### src/rtl/mem_wb_stage_if.sv
// Data-memory request/response bus between the MEM stage (master) and the cache (slave).
interface mem_wb_stage_if;
    localparam int unsigned ADDR_W = 16;
    localparam int unsigned DATA_W = 16;

    logic              mem_req;
    logic              mem_wr;
    logic [ADDR_W-1:0] mem_addr;
    logic [DATA_W-1:0] mem_wdata;
    logic              mem_stall;
    logic              mem_done;
    logic [DATA_W-1:0] mem_rdata;
    logic              mem_err;

    modport master (
        output mem_req, mem_wr, mem_addr, mem_wdata,
        input  mem_stall, mem_done, mem_rdata, mem_err
    );

    modport slave (
        input  mem_req, mem_wr, mem_addr, mem_wdata,
        output mem_stall, mem_done, mem_rdata, mem_err
    );
endinterface

### src/rtl/mem_wb_stage.sv
// Memory-access stage and MEM/WB pipeline register with a done/stall memory handshake.
// Optional MEM_TIMEOUT_EN: abandon a BUSY request after TIMEOUT_CYCLES cycles and flag err.
module mem_wb_stage #(
    parameter int unsigned TIMEOUT_CYCLES = 32
) (
    input  logic        clk,
    input  logic        rst_n,
    input  logic        ex_valid,
    input  logic [15:0] ex_inc_PC,
    input  logic [15:0] ex_ALU_result,
    input  logic [15:0] ex_imm_2,
    input  logic [15:0] ex_store_data,
    input  logic [1:0]  ex_reg_src,
    input  logic        ex_reg_write,
    input  logic [2:0]  ex_write_reg,
    input  logic        ex_mem_read,
    input  logic        ex_mem_write,
    input  logic        ex_halt,
    mem_wb_stage_if.master mem,
    output logic        stall_out,
    output logic        wb_valid,
    output logic [15:0] wb_inc_PC,
    output logic [15:0] wb_read_data,
    output logic [15:0] wb_ALU_result,
    output logic [15:0] wb_imm_2,
    output logic [1:0]  wb_reg_src,
    output logic        wb_reg_write,
    output logic [2:0]  wb_write_reg,
    output logic        halted,
    output logic        err
);
    typedef enum logic [0:0] {IDLE, BUSY} state_t;

    state_t      state;
    logic        active;
    logic        is_mem;
    logic        illegal;
    logic        hit;
    logic        op_done;
    logic        retire;
    logic        tmo;
    logic [15:0] rd_data;

    assign active  = (state == IDLE) & ex_valid & !halted;
    assign is_mem  = ex_mem_read ^ ex_mem_write;
    assign illegal = ex_mem_read & ex_mem_write;

    assign mem.mem_req   = active & is_mem & !mem.mem_stall;
    assign mem.mem_wr    = ex_mem_write;
    assign mem.mem_addr  = ex_ALU_result;
    assign mem.mem_wdata = ex_store_data;

    assign hit     = mem.mem_req & mem.mem_done;
    assign op_done = hit | ((state == BUSY) & mem.mem_done);
    assign retire  = (active & !is_mem & !illegal) | op_done;
    assign rd_data = (op_done & ex_mem_read) ? mem.mem_rdata : 16'h0000;

`ifdef MEM_TIMEOUT_EN
    localparam int unsigned CNT_W = $clog2(TIMEOUT_CYCLES + 1);
    logic [CNT_W-1:0] cnt;

    assign tmo = (state == BUSY) & !mem.mem_done & (cnt == CNT_W'(TIMEOUT_CYCLES - 1));

    // Cycles spent in BUSY; zero on the first BUSY cycle.
    always_ff @(posedge clk or negedge rst_n) begin
        if (!rst_n)
            cnt <= '0;
        else if (state == BUSY)
            cnt <= cnt + CNT_W'(1);
        else
            cnt <= '0;
    end
`else
    assign tmo = 1'b0;
`endif

    assign stall_out = (active & is_mem & !hit) | ((state == BUSY) & !mem.mem_done & !tmo);

    always_ff @(posedge clk or negedge rst_n) begin
        if (!rst_n) begin
            state         <= IDLE;
            wb_valid      <= 1'b0;
            wb_inc_PC     <= '0;
            wb_read_data  <= '0;
            wb_ALU_result <= '0;
            wb_imm_2      <= '0;
            wb_reg_src    <= '0;
            wb_reg_write  <= 1'b0;
            wb_write_reg  <= '0;
            halted        <= 1'b0;
            err           <= 1'b0;
        end else begin
            wb_valid     <= retire;
            wb_reg_write <= retire & ex_reg_write & !(op_done & mem.mem_err);
            // Bubbles leave the payload fields untouched.
            if (retire) begin
                wb_inc_PC     <= ex_inc_PC;
                wb_read_data  <= rd_data;
                wb_ALU_result <= ex_ALU_result;
                wb_imm_2      <= ex_imm_2;
                wb_reg_src    <= ex_reg_src;
                wb_write_reg  <= ex_write_reg;
                if (ex_halt)
                    halted <= 1'b1;
            end
            if ((active & illegal) | (op_done & mem.mem_err) | tmo)
                err <= 1'b1;
            case (state)
                IDLE:    if (mem.mem_req & !mem.mem_done) state <= BUSY;
                BUSY:    if (mem.mem_done | tmo)          state <= IDLE;
                default: state <= IDLE;
            endcase
        end
    end
endmodule
### src/flat_wrapper.sv
// flat-port wrapper written by rule: the top's interface ports become plain ports
module mem_wb_stage_flat 
#(
    parameter int unsigned TIMEOUT_CYCLES = 32
)
  (clk, rst_n, ex_valid, ex_inc_PC, ex_ALU_result, ex_imm_2, ex_store_data, ex_reg_src, ex_reg_write, ex_write_reg, ex_mem_read, ex_mem_write, ex_halt, stall_out, wb_valid, wb_inc_PC, wb_read_data, wb_ALU_result, wb_imm_2, wb_reg_src, wb_reg_write, wb_write_reg, halted, err, mem_mem_req, mem_mem_wr, mem_mem_addr, mem_mem_wdata, mem_mem_stall, mem_mem_done, mem_mem_rdata, mem_mem_err);
  mem_wb_stage_if mem_i ();
  input  logic clk;
  input  logic rst_n;
  input  logic ex_valid;
  input  logic [15:0] ex_inc_PC;
  input  logic [15:0] ex_ALU_result;
  input  logic [15:0] ex_imm_2;
  input  logic [15:0] ex_store_data;
  input  logic [1:0] ex_reg_src;
  input  logic ex_reg_write;
  input  logic [2:0] ex_write_reg;
  input  logic ex_mem_read;
  input  logic ex_mem_write;
  input  logic ex_halt;
  output logic stall_out;
  output logic wb_valid;
  output logic [15:0] wb_inc_PC;
  output logic [15:0] wb_read_data;
  output logic [15:0] wb_ALU_result;
  output logic [15:0] wb_imm_2;
  output logic [1:0] wb_reg_src;
  output logic wb_reg_write;
  output logic [2:0] wb_write_reg;
  output logic halted;
  output logic err;
  output wire logic [$bits(mem_i.mem_req)-1:0] mem_mem_req;
  output wire logic [$bits(mem_i.mem_wr)-1:0] mem_mem_wr;
  output wire logic [$bits(mem_i.mem_addr)-1:0] mem_mem_addr;
  output wire logic [$bits(mem_i.mem_wdata)-1:0] mem_mem_wdata;
  input wire logic [$bits(mem_i.mem_stall)-1:0] mem_mem_stall;
  input wire logic [$bits(mem_i.mem_done)-1:0] mem_mem_done;
  input wire logic [$bits(mem_i.mem_rdata)-1:0] mem_mem_rdata;
  input wire logic [$bits(mem_i.mem_err)-1:0] mem_mem_err;
  assign mem_mem_req = mem_i.mem_req;
  assign mem_mem_wr = mem_i.mem_wr;
  assign mem_mem_addr = mem_i.mem_addr;
  assign mem_mem_wdata = mem_i.mem_wdata;
  assign mem_i.mem_stall = mem_mem_stall;
  assign mem_i.mem_done = mem_mem_done;
  assign mem_i.mem_rdata = mem_mem_rdata;
  assign mem_i.mem_err = mem_mem_err;
  mem_wb_stage #(.TIMEOUT_CYCLES(TIMEOUT_CYCLES)) u_core (.clk(clk), .rst_n(rst_n), .ex_valid(ex_valid), .ex_inc_PC(ex_inc_PC), .ex_ALU_result(ex_ALU_result), .ex_imm_2(ex_imm_2), .ex_store_data(ex_store_data), .ex_reg_src(ex_reg_src), .ex_reg_write(ex_reg_write), .ex_write_reg(ex_write_reg), .ex_mem_read(ex_mem_read), .ex_mem_write(ex_mem_write), .ex_halt(ex_halt), .mem(mem_i), .stall_out(stall_out), .wb_valid(wb_valid), .wb_inc_PC(wb_inc_PC), .wb_read_data(wb_read_data), .wb_ALU_result(wb_ALU_result), .wb_imm_2(wb_imm_2), .wb_reg_src(wb_reg_src), .wb_reg_write(wb_reg_write), .wb_write_reg(wb_write_reg), .halted(halted), .err(err));
endmodule
### config.mk
export PLATFORM = asap7
export DESIGN_NAME = mem_wb_stage_flat
export DESIGN_NICKNAME = d
export VERILOG_FILES = /design/src/rtl/mem_wb_stage_if.sv /design/src/rtl/mem_wb_stage.sv /design/src/flat_wrapper.sv
export SDC_FILE = /design/constraint.sdc
export NUM_CORES = 1
export LEC_CHECK = 0
export BUFFER_PORTS_ARGS = -buffer_cell BUFx2_ASAP7_75t_R
export CAP_MARGIN = 20
export CORE_AREA = 1 1 12.9 13.1
export CORNER = WC
export CTS_CLUSTER_DIAMETER = 30
export CTS_CLUSTER_SIZE = 10
export DETAILED_ROUTE_END_ITERATION = 12
export DIE_AREA = 0 0 13.9 14.1
export PLACE_DENSITY = 0.72
export SLEW_MARGIN = 20
export SYNTH_ARGS = -nofsm -noshare
export SYNTH_HDL_FRONTEND = slang
export SYNTH_SLANG_ARGS = --single-unit
### constraint.sdc
# times in ps, capacitances in fF
create_clock -name clk -period 744 [get_ports clk]
set_input_delay 37.2 -clock clk [delete_from_list [all_inputs] [get_ports clk]]
set_output_delay 37.2 -clock clk [all_outputs]
set_load 0.5 [all_outputs]
# Word level (Yosys, flattened, before mapping)
# Index checks and enable logic that the tools add are counted.
[totals]
regBits = 74
input_bits = 95
[classes]
muxes = 4
bitwise_logic = 23
reduce_logical = 8
[ops]
columns = ["cell", "n"]
rows = [
  ["1-bit bitwise AND", 17],
  ["16-bit two-way mux", 1],
  ["1-bit logical NOT", 7],
  ["1-bit bitwise OR", 4],
  ["1-bit two-way mux", 2],
  ["1-bit case mux with 2 select lines", 1],
  ["2-bit AND reduction", 1],
  ["1-bit inverter", 1],
  ["1-bit XOR", 1],
]

# Depth between registers and ports, before layout
# Gate-level depths: netlist (run 1).
[depth]
depth_word = 10
ltp_mapped = 8

# Worst setup path after synthesis (run 1)
# No wires, ideal clock.
[synth_timing]
path_type = "register -> register"
startpoint = "reg u_core.state"
endpoint = "reg u_core.wb_ALU_result[15]"
setup_time_ps = 34.2
arrival_time_ps = 382.9
t_required_ps = 709.8
path_slack_ps = 326.9
path_stages_with_launch = 8
n_path_buf = 3
synth_period_minus_slack_ps = 417.1
path_cell_list = "DFFASRHQNx1 -> INVx1 -> AND2x2 -> BUFx2 -> NOR2x1 -> BUFx2 -> BUFx2 -> AO22x2"
[synth_via]
elab_chain_cells = 8
elab_cells_between_ends = 11
classes_between = "11 x bitwise"
[synth_rtl]
columns = ["element", "line", "rtl"]
rows = [
  ["start: declaration", "mem_wb_stage.sv:34", "state_t state;"],
  ["start signal: assignment", "mem_wb_stage.sv:81", "state <= IDLE;"],
  ["start signal: assignment", "mem_wb_stage.sv:109", "IDLE: if (mem.mem_req & !mem.mem_done) state <= BUSY;"],
  ["start signal: assignment", "mem_wb_stage.sv:110", "BUSY: if (mem.mem_done | tmo) state <= IDLE;"],
  ["1-bit inverter", "mem_wb_stage.sv:44", "assign active = (state == IDLE) & ex_valid & !halted;"],
  ["1-bit bitwise AND (2 in a row)", "mem_wb_stage.sv:44", ""],
  ["1-bit bitwise AND (2 in a row)", "mem_wb_stage.sv:48", "assign mem.mem_req = active & is_mem & !mem.mem_stall;"],
  ["1-bit bitwise AND", "mem_wb_stage.sv:53", "assign hit = mem.mem_req & mem.mem_done;"],
  ["1-bit bitwise OR", "mem_wb_stage.sv:54", "assign op_done = hit | ((state == BUSY) & mem.mem_done);"],
  ["1-bit bitwise OR (*)", "mem_wb_stage.sv:55", "assign retire = (active & !is_mem & !illegal) | op_done;"],
  ["end signal: assignment", "mem_wb_stage.sv:99", "wb_ALU_result <= ex_ALU_result;"],
  ["end: declaration", "mem_wb_stage.sv:24", "output logic [15:0] wb_ALU_result,"],
]
# Mark *: on every way between the ends. The rest lies on a longest branch, timed or not.
# A chain may end at the register's enable or synchronous reset.

# Final worst setup path (run 1)
[layout_timing]
startpoint = "reg u_core.halted"
endpoint = "reg u_core.wb_imm_2[2]"
[layout_via]
elab_chain_cells = 7
elab_cells_between_ends = 9
classes_between = "8 x bitwise; 1 x reduce/logical"
[layout_rtl]
columns = ["element", "line", "rtl"]
rows = [
  ["start: declaration", "mem_wb_stage.sv:29", "output logic halted,"],
  ["start signal: assignment", "mem_wb_stage.sv:90", "halted <= 1'b0;"],
  ["start signal: assignment", "mem_wb_stage.sv:104", "halted <= 1'b1;"],
  ["1-bit logical NOT (*)", "mem_wb_stage.sv:44", ""],
  ["1-bit bitwise AND (*)", "mem_wb_stage.sv:44", ""],
  ["1-bit bitwise AND (2 in a row)", "mem_wb_stage.sv:48", ""],
  ["1-bit bitwise AND", "mem_wb_stage.sv:53", ""],
  ["1-bit bitwise OR", "mem_wb_stage.sv:54", ""],
  ["1-bit bitwise OR (*)", "mem_wb_stage.sv:55", ""],
  ["end signal: assignment", "mem_wb_stage.sv:100", "wb_imm_2 <= ex_imm_2;"],
  ["end: declaration", "mem_wb_stage.sv:25", "output logic [15:0] wb_imm_2,"],
]
# Marks and branches as above.

==> flow_metrics.py, run 1 <==
metrics = {
    "status": {
        "outcome": "finished clean",
    },
    "sta": {
        "timing.fmax_mhz": 1880,
        "maxSlewViolCount": 0,
        "report.final.hold_viol_count": 0,
        "setup_viol": 0,
        "clock-skew-final_ps": 5.99,
        "hold_ws_ps": 4.13,
        "tns_ps": 0,
        "period_minus_slack_ps": 531,
        "tightestPinTransition_ps": 229,
        "period_share_pct": 71.3,
        "maxSlewHeadroom_pct": 28.6,
        "rsz0062_at_grt": "no",
    },
    "placement": {
        "gp_congestion": 0.551,
        "numPortBuffers": 170,
        "place.detailed.hpwl_um": 905,
    },
    "global_route": {
        "grt_start_max_net_pins": 71,
        "grt_pass1_wl_mm": 2.11,
        "grt_pass1_vias": 4556,
        "grt_usage_pct": 8.28,
        "grt_overflow": 0,
    },
    "die": {
        "initial_core_util_pct": 39.5,
        "die_h_um": 14.1,
        "die_x_um": 13.9,
        "dieArea_sq_um": 196,
        "ioPinCount": 203,
        "coreArea_sq_um": 140,
        "row_count": 44,
    },
    "worst_setup_path": {
        "cp.arrival_ps": 613,
        "worst_setup_path_start_kind": "flop",
        "path_max_fanout": 34,
        "crit_chain": "AND5x1 -> NOR2x1 -> BUFx2 -> AO22x2",
        "slowest_delay_ps": 142,
        "path_class": "flop to flop",
        "required_ps": 827,
        "cpLargestDelayFamily": "simple AND/OR/NAND/NOR gates",
        "crit_buf_inv": 1,
        "endpoint_kind": "flop",
        "crit_slowest_cell": "AND5x1",
    },
    "detailed_routing": {
        "drt_first_iter_violations": 64,
        "wl_per_cell_um": 1.68,
        "postRouteWirelength_mm": 1.33,
        "drc_errors": 0,
        "antenna_left": 0,
        "via_count": 4591,
        "drt_first_pass_iters": 4,
        "via_per_inst": 5.79,
    },
    "yosys": {
        "synth_comb_area_leader": "compound AO/OA/AOI/OAI gates",
        "yosys_warnings": 1,
        "synth_compound_area_share_pct": 21.0,
        "synth_fa_ha_area_share_pct": 0,
        "synth-simple-area-share_pct": 12.9,
        "ys_ff_latch": 74,
        "syn_avg_cell_area_sq_um": 0.144,
        "synth_cell_type_count": 22,
        "synth-xor-area-share_pct": 0.315,
        "synth_area_sq_um": 55.5,
        "seq_area_frac_synth_pct": 50.6,
        "syn_inst": 386,
    },
    "clock_tree": {
        "cts_setup_buffers": 0,
        "cts.htree.levels": 3,
        "cts-root-buf": "BUFx4",
        "insertion_delay_ps": 90,
        "clock_sinks": 74,
        "hold_buffers": 100,
        "clkSlewWorstSetupHoldPaths_ps": 35,
        "cts_resized": 0,
        "cts_buffers": 9,
        "cts_tree": "built",
        "clockBufferDepth": 2,
    },
    "job": {
        "cap_violations": 0,
    },
    "pwr": {
        "total_power_uw": 399,
        "p_leak_nw": 792,
        "pwr_density_cell_nw_per_um2": 5020,
        "peakVddDrop_mv": 1.17,
    },
    "layout": {
        "regArea_sq_um": 28.1,
        "area_growth_pct": 43.2,
        "num_antenna_cells": 0,
        "multi_input_area_sq_um": 19.0,
        "nFillCells": 712,
        "drive_above_1_share_pct": 53.5,
        "nets": 795,
    },
    "worst_hold_path": {
        "holdCritPathClass": "input pin to flop",
    },
}
==> through the flow <==
step | cells | utilization, % | setup slack [ps] | cell area, sq um
after CTS | 779 | 55.8 | 225 | 78.4
after global routing | 793 | 56.5 | 193 | 79.4
after global placement | 663 | 49.2 | 205 | 69.2
after detailed placement | 663 | 49.2 | 193 | 69.2
after floorplan | 459 | - | 327 | 58.7
final | 793 | 56.5 | 213 | 79.4
==> worst reg2reg max path: cells and delay by family (launching register included) <==
family / cells / stage delay [ps]
buf+inv: 1 / 99
simple gates: 2 / 223
flops: 1 / 116
compound gates: 1 / 85
==> placed cells by master (no fill, tap or decap) <==
master       synthesis  routed
AND2x2               2       2
AND4x1               1       1
AND5x1               2       2
AO21x1              17      17
AO22x1               4       4
AO22x2              48      48
AOI21x1              1       1
AOI22x1              1       1
BUFx10               0       3
BUFx2               52     289
BUFx3                1       1
BUFx4                0       9
BUFx6f               5       1
BUFx8                0       1
DFFASRHQNx1         74      74
INVx1               78      78
INVx3                0       1
INVx5                0       1
NAND3x1              1       1
NOR2x1              72      72
OA211x2             16      16
OA21x2               5       5
OR3x1                2       2
TIEHIx1              1      74
XOR2x1               1       1
==> layout make-up <==
class                   count  share of cell area [%]
clock buffers              14                    2.24
clock inverters             2                   0.220
inverters                  78                    4.30
multi-input cells         173                    23.9
flip-flops and latches     74                    35.3
well taps                  88                    3.23
tie cells                  74                    4.08
repair buffers            290                    26.7
==> routing by layer <==
metal,global-route usage [%],vias to the layer above,part of all wire [%],wire length (um)
M3,16.4,324,48,643
M6,0,0,0,0
M2,17.8,2404,37,490
M4,3.20,116,10,134
M5,3.15,0,4.9,65
M1,-,1747,-,-
M7,0,-,0,0
==> power by group <==
group / switching, mW / leakage [nW] / total, mW / internal, mW
combinational: 0.0588 / 594 / 0.160 / 0.100
sequential: 0.0297 / 163 / 0.172 / 0.142
clock: 0.0317 / 34.7 / 0.0676 / 0.0358
==> final timing paths <==
check                      cells after the start                           startpoint                                   to  slack, ps
setup / recovery                               4            u_core.halted$_DFFE_PN0P_       u_core.wb_imm_2[2]$_DFFE_PN0P_        213
hold / removal                                 3                     ex_ALU_result[1]  u_core.wb_ALU_result[1]$_DFFE_PN0P_          4
setup reg to reg                               4            u_core.halted$_DFFE_PN0P_       u_core.wb_imm_2[2]$_DFFE_PN0P_        213
hold reg to reg                                3  u_core.wb_ALU_result[0]$_DFFE_PN0P_  u_core.wb_ALU_result[0]$_DFFE_PN0P_        109
max in group asynchronous                      4                                rst_n      u_core.wb_inc_PC[0]$_DFFE_PN0P_        516
min in group asynchronous                      3                                rst_n  u_core.wb_ALU_result[0]$_DFFE_PN0P_          8
==> cell usage after synthesis (all sizes together) <==
cell	instances	area [sq um]
XOR2	1	0.175
OR3	2	0.175
AND4	1	0.102
AND5	2	0.233
AOI22	1	0.146
OA21	5	0.510
INV	78	3.41
BUF	60	4.99
NAND3	1	0.160
OA211	16	1.87
NOR2	72	6.30
DFFASRHQN	74	28.1
AO21	17	1.49
AO22	52	7.52
AOI21	1	0.117
AND2	2	0.175
TIEHI	1	0.0437
==> kinds of logic (layout without fill, tap and decap cells) <==
logic type | Yosys count | after routing
DFF | 74 | 74
xor gates and xnor gates | 1 | 1
AOI/OAI and AO/OA | 92 | 92
other | 1 | 74
and+or+nand+nor | 80 | 80
buffers and inverters | 138 | 384
No activity file was read; power rests on OpenSTA's default activity.
==> run 2, diff against run 1 <==
Clock period 744 ps to 548 ps, I/O delays scaled along.
==> run 2 against run 1 <==
  * Critical path depth rose by 1
  * Critical path type unchanged
  * Wire length rose by 1.6%
  * Final area rose by 0.73%
  * Core utilization rose by 0.42 points
  * Setup slack got worse by 130 ps
==> flow_metrics.py, run 2 (synthesis results as in run 1) <==
metrics = {
    "layout": {
        "nets": 803,
        "utilization_pct": 56.9,
        "area_growth_pct": 44.2,
        "final_cells": 801,
        "fin_area_sq_um": 80.0,
        "drive_above_1_share_pct": 54.0,
        "layout_commonest_cell": "BUFx2",
        "mostFrequentLayoutCells": "BUFx2 (294), INVx1 (78), DFFASRHQNx1 (74), TIEHIx1 (74), NOR2x1 (72)",
        "nFillCells": 691,
        "num_antenna_cells": 0,
    },
    "sta": {
        "period_minus_slack_ps": 465,
        "setup_viol": 0,
        "report.final.hold_viol_count": 0,
        "rsz0062_at_grt": "no",
        "tightestPinTransition_ps": 203,
        "hold_ws_ps": 12.1,
        "timing.fmax_mhz": 2150,
        "tns_ps": 0,
        "clock-skew-final_ps": 6.03,
        "maxSlewHeadroom_pct": 36.7,
        "period_share_pct": 84.8,
        "maxSlewViolCount": 0,
        "setup_ws_ps": 83.4,
    },
    "worst_setup_path": {
        "slowest_delay_ps": 114,
        "endpoint_kind": "flop",
        "crit_chain": "INVx1 -> AND2x2 -> NOR2x1 -> BUFx2 -> AO22x2",
        "r2r_setup_slack_ps": 83,
        "required_ps": 609,
        "worst_setup_path_start_kind": "flop",
        "path_max_fanout": 34,
        "worst-r2r-cell-count": 5,
        "timing.rr.start": "u_core.state$_DFF_PN0_",
        "cp.arrival_ps": 526,
        "path_class": "flop to flop",
        "reg2reg_to": "u_core.wb_imm_2[13]$_DFFE_PN0P_",
        "crit_slowest_cell": "DFFASRHQNx1",
    },
    "die": {
        "initial_core_util_pct": 39.5,
        "coreArea_sq_um": 140,
        "die_x_um": 13.9,
        "die_h_um": 14.1,
        "dieArea_sq_um": 196,
        "ioPinCount": 203,
        "row_count": 44,
    },
    "clock_tree": {
        "cts_setup_buffers": 0,
        "clkSlewWorstSetupHoldPaths_ps": 34,
        "cts.htree.levels": 3,
        "hold_buffers": 119,
        "cts-root-buf": "BUFx4",
        "insertion_delay_ps": 91,
        "clockBufferDepth": 2,
        "cts_tree": "built",
        "cts_resized": 0,
        "cts_buffers": 9,
        "clock_sinks": 74,
    },
    "pwr": {
        "peakVddDrop_mv": 1.73,
        "p_leak_nw": 809,
        "pwr_density_cell_nw_per_um2": 6700,
        "total_power_uw": 536,
    },
    "detailed_routing": {
        "postRouteWirelength_mm": 1.35,
        "drt_first_pass_iters": 3,
        "wl_per_cell_um": 1.69,
        "via_count": 4600,
        "drc_errors": 0,
        "antenna_left": 0,
        "drt_first_iter_violations": 63,
        "via_per_inst": 5.74,
    },
    "global_route": {
        "grt_pass1_vias": 4536,
        "grt_pass1_wl_mm": 2.17,
        "grt_usage_pct": 8.66,
        "grt_overflow": 0,
        "grt_start_max_net_pins": 36,
    },
    "worst_hold_path": {
        "holdCritPathClass": "input pin to flop",
        "holdCritStartpoint": "mem_mem_rdata[13]",
        "hold_end": "u_core.wb_read_data[13]$_DFFE_PN0P_",
        "hold-path-cell-count": 3,
    },
    "placement": {
        "gp_congestion": 0.565,
        "placed_cells": 666,
        "dpl-instance-area_sq_um": 69.6,
        "place.detailed.hpwl_um": 906,
        "numPortBuffers": 170,
        "pre_cts_ws_ps": 101,
    },
    "job": {
        "cap_violations": 0,
    },
    "status": {
        "outcome": "finished clean",
    },
}
==> run 2: final cells by class <==
cell class / instances / area, sq um / share of cell area, %
Sequential cell: 74 / 28.1 / 35.1
Timing Repair Buffer: 298 / 22.0 / 27.5
Multi-Input combinational cell: 173 / 19.0 / 23.7
Inverter: 78 / 3.41 / 4.26
Tie cell: 74 / 3.24 / 4.05
Tap cell: 88 / 2.57 / 3.21
Clock buffer: 15 / 1.69 / 2.11
Clock inverter: 1 / 0.0729 / 0.0911
==> run 2: how the worst max path moves through the flow <==
stage	startpoint	to	slack, ps	depth (start not counted)
floorplan	u_core.state$_DFF_PN0_	u_core.wb_ALU_result[15]$_DFFE_PN0P_	131	7
global placement	u_core.state$_DFF_PN0_	u_core.wb_reg_src[0]$_DFFE_PN0P_	111	5
detailed placement	u_core.state$_DFF_PN0_	u_core.wb_inc_PC[5]$_DFFE_PN0P_	101	5
CTS	u_core.state$_DFF_PN0_	u_core.wb_ALU_result[15]$_DFFE_PN0P_	94	5
global route	u_core.state$_DFF_PN0_	u_core.wb_imm_2[13]$_DFFE_PN0P_	68	5
finish	u_core.state$_DFF_PN0_	u_core.wb_imm_2[13]$_DFFE_PN0P_	83	5
==> run 2: power breakdown <==
group | internal [mW] | switching [mW]
Sequential | 0.193 | 0.0407
Clock | 0.0433 | 0.0410
Combinational | 0.137 | 0.0805
==> run 2: routing by layer <==
layer  share of wire (%)  wire (um)  vias to the layer above  global-route usage, %
M7                     0          0                        -                      0
M6                     0          0                        0                      0
M5                   6.2         84                        0                   3.92
M4                    12        156                      117                   3.50
M3                    47        638                      339                   16.8
M2                    35        474                     2382                   18.4
M1                     -          -                     1762                      -
==> run 2: worst max-delay path: cells and delay by family (launching register included) <==
| kind | cells | cell delay [ps] |
|---|---|---|
| DFF | 1 | 114 |
| AOI/OAI and AO/OA | 1 | 67 |
| buffers and inverters | 2 | 134 |
| and+or+nand+nor | 2 | 97 |
==> run 3, diff against run 2 <==
Settings changed: ABC_AREA set to 1, CORE_AREA 1 1 12.9 13.1 to 1 1 13.5 13.7, DIE_AREA 0 0 13.9 14.1 to 0 0 14.5 14.7, PLACE_DENSITY 0.72 to 0.71.
Clock period 548 ps to 450 ps, I/O delays scaled along.
==> run 3 against run 2 <==
  * Die area up 8.8%
  * Via count up 16%
  * First-iteration DRC count up 110%
  * Sequential share of layout area down 4.8 points
==> flow_metrics.py, run 3 <==
metrics = {
    "global_route": {
        "grt_pass1_wl_mm": 2.36,
        "grt_pass1_vias": 4991,
        "grt_start_max_net_pins": 55,
        "grt_overflow": 0,
        "grt_usage_pct": 8.72,
    },
    "worst_setup_path": {
        "endpoint_kind": "flop",
        "startpoint": "u_core.halted$_DFFE_PN0P_",
        "required_ps": 510,
        "reg2reg_to": "u_core.wb_imm_2[8]$_DFFE_PN0P_",
        "crit_slowest_cell": "DFFASRHQNx1",
        "slowest_delay_ps": 110,
        "worst_setup_path_start_kind": "flop",
        "path_class": "flop to flop",
        "crit_top_cell": "NAND2x1",
        "worst-r2r-cell-count": 8,
        "r2r_setup_slack_ps": 8,
        "crit_chain": "NAND2x2 -> NOR2x2 -> NAND2x1 -> OAI21x1 -> AOI21x1 -> BUFx4 -> NAND2x1 -> NAND2x1",
        "cp.arrival_ps": 503,
        "timing.rr.start": "u_core.halted$_DFFE_PN0P_",
        "path_max_fanout": 22,
        "cp-endpoint": "u_core.wb_imm_2[8]$_DFFE_PN0P_",
    },
    "yosys": {
        "synthFlopType": "DFFASRHQNx1",
        "seq_area_frac_synth_pct": 46.2,
        "syn_inst": 438,
        "syn_avg_cell_area_sq_um": 0.139,
        "post-synth-top-area-cell": "DFFASRHQNx1",
        "synthTopCellsByCount": "NAND2x1 (116), INVx1 (81), DFFASRHQNx1 (74)",
        "synth-async-reset-ratio_pct": 100,
        "yosys_warnings": 1,
        "yosysMostFrequentCell": "NAND2x1",
        "ys_ff_latch": 74,
        "synth_area_sq_um": 60.7,
        "synth_cell_type_count": 19,
        "yosysTopAreaCellShare_pct": 46.2,
        "yosys-top-cells-area": "DFFASRHQNx1 (46%), NAND2x1 (17%), OAI21x1 (11%), INVx1 (5.8%), NAND2x2 (5.8%)",
    },
    "die": {
        "die_x_um": 14.5,
        "dieArea_sq_um": 213,
        "coreArea_sq_um": 155,
        "row_count": 46,
        "die_h_um": 14.7,
        "ioPinCount": 203,
        "initial_core_util_pct": 39.2,
    },
    "detailed_routing": {
        "drc_errors": 0,
        "via_per_inst": 5.61,
        "via_count": 5313,
        "wl_per_cell_um": 1.65,
        "antenna_left": 0,
        "drt_first_pass_iters": 4,
        "drt_first_iter_violations": 132,
        "postRouteWirelength_mm": 1.57,
    },
    "sta": {
        "hold_ws_ps": 6.96,
        "maxSlewViolCount": 0,
        "report.final.hold_viol_count": 0,
        "period_minus_slack_ps": 442,
        "tns_ps": 0,
        "maxSlewHeadroom_pct": 25.5,
        "timing.fmax_mhz": 2260,
        "tightestPinTransition_ps": 238,
        "period_share_pct": 98.3,
        "setup_ws_ps": 7.63,
        "clock-skew-final_ps": 5.37,
        "setup_viol": 0,
    },
    "layout": {
        "layout_commonest_cell": "BUFx2",
        "final_cells": 947,
        "nets": 945,
        "drive_above_1_share_pct": 50.2,
        "num_antenna_cells": 0,
        "mostFrequentLayoutCells": "BUFx2 (374), NAND2x1 (116), INVx1 (81)",
        "area_growth_pct": 52.4,
    },
    "pwr": {
        "pwr-share-clk_pct": 31.7,
        "power_frac_comb_pct": 30.1,
        "p_sw_share_pct": 29.7,
        "peakVddDrop_mv": 1.48,
        "p_leak_nw": 929,
        "p_seq_share_pct": 38.2,
        "pwr_density_cell_nw_per_um2": 3920,
        "p_switching_uw": 108,
        "p_int_uw": 254,
    },
    "placement": {
        "placed_cells": 730,
        "place.detailed.hpwl_um": 978,
        "pre_cts_ws_ps": 23.6,
        "gp_congestion": 0.562,
        "numPortBuffers": 170,
    },
    "worst_hold_path": {
        "holdCritPathClass": "input pin to flop",
        "hold-path-cell-count": 5,
    },
    "status": {
        "outcome": "finished clean",
    },
    "clock_tree": {
        "cts-root-buf": "BUFx4",
        "insertion_delay_ps": 92,
        "clockBufferDepth": 2,
        "cts_setup_buffers": 0,
        "cts_tree": "built",
        "cts_buffers": 9,
        "cts.htree.levels": 3,
        "clkSlewWorstSetupHoldPaths_ps": 34,
        "clock_sinks": 74,
    },
    "job": {
        "cap_violations": 0,
    },
}
## run 3: cell types whose count changed in the layout (fill, tap and decap cells not counted), sizes merged, moves of 2 or more
cell / change
INV: +2
OR3: -2
AO21: -14
NAND3: +16
OAI21: +57
NOR2: -70
BUF: +87
NAND2: +140
OA211: -16
OA21: -5
AO22: -52
AND5: -2
## run 3: critical path, delay by kind of cell (launching register included)
family,cells,cell delay [ps]
buf+inv,1,83
simple gates,5,149
compound gates,2,57
flops,1,110
## run 3: final cells by class
type	count	area (sq um)
timing repair buffer	384	28.8
fill	734	62.4
multi-input combinational	226	24.3
tie	74	3.24
clock buffer	16	2.00
sequential	74	28.1
inverter	81	3.54
tap	92	2.68
## run 3: kinds of logic (layout without fill, tap and decap cells)
kind of cell	after synthesis	after routing	synth area share, %
AND/OR/NAND/NOR	163	163	27.9
buffers and inverters	137	481	13.8
flip-flops	74	74	46.2
AO/OA/AOI/OAI	62	62	11.8
other	1	74	0.0720
XOR/XNOR	1	1	0.264
## run 3: how the worst min path moves through the flow
stage | start | end | slack [ps]
after floorplan | rst_n | u_core.err$_DFFE_PN0P_ | -6
after global placement | ex_store_data[11] | mem_mem_wdata[11] | 45
after detailed placement | ex_store_data[11] | mem_mem_wdata[11] | 45
after CTS | mem_mem_rdata[9] | u_core.wb_read_data[9]$_DFFE_PN0P_ | -37
after global routing | ex_ALU_result[5] | u_core.wb_ALU_result[5]$_DFFE_PN0P_ | -0.5
final | ex_ALU_result[14] | u_core.wb_ALU_result[14]$_DFFE_PN0P_ | 7
## run 3: stage by stage
stage / util (%) / power, mW / instance area [sq um]
floorplan: - / 0.189 / 63.9
global placement: 48.8 / 0.225 / 75.6
detailed placement: 48.8 / 0.225 / 75.6
CTS: 57.1 / 0.357 / 88.5
global route: 59.7 / 0.377 / 92.5
finish: 59.7 / 0.363 / 92.5
## run 3: per-layer routing
metal,wire length (um),GRT usage (%)
M7,0,0
M6,0,0.0299
M5,108,4.52
M4,168,3.63
M3,785,17.5
M2,503,17.2
## run 3: what timing repair did
item / in CTS / in global routing
setup endpoints to repair: 0 / 15
hold endpoints to repair: 109 / 50
hold buffers: 150 / 49
resized for setup: 0 / 2
## run 3: power by group through the flow
stage                     Clock [mW]  Combinational (mW)  Sequential (mW)
final                          0.115               0.109            0.139
after detailed placement           0              0.0834            0.142
after global routing           0.122               0.115            0.139
after floorplan                    0              0.0477            0.141
after global placement             0              0.0827            0.142
after CTS                      0.116               0.102            0.139
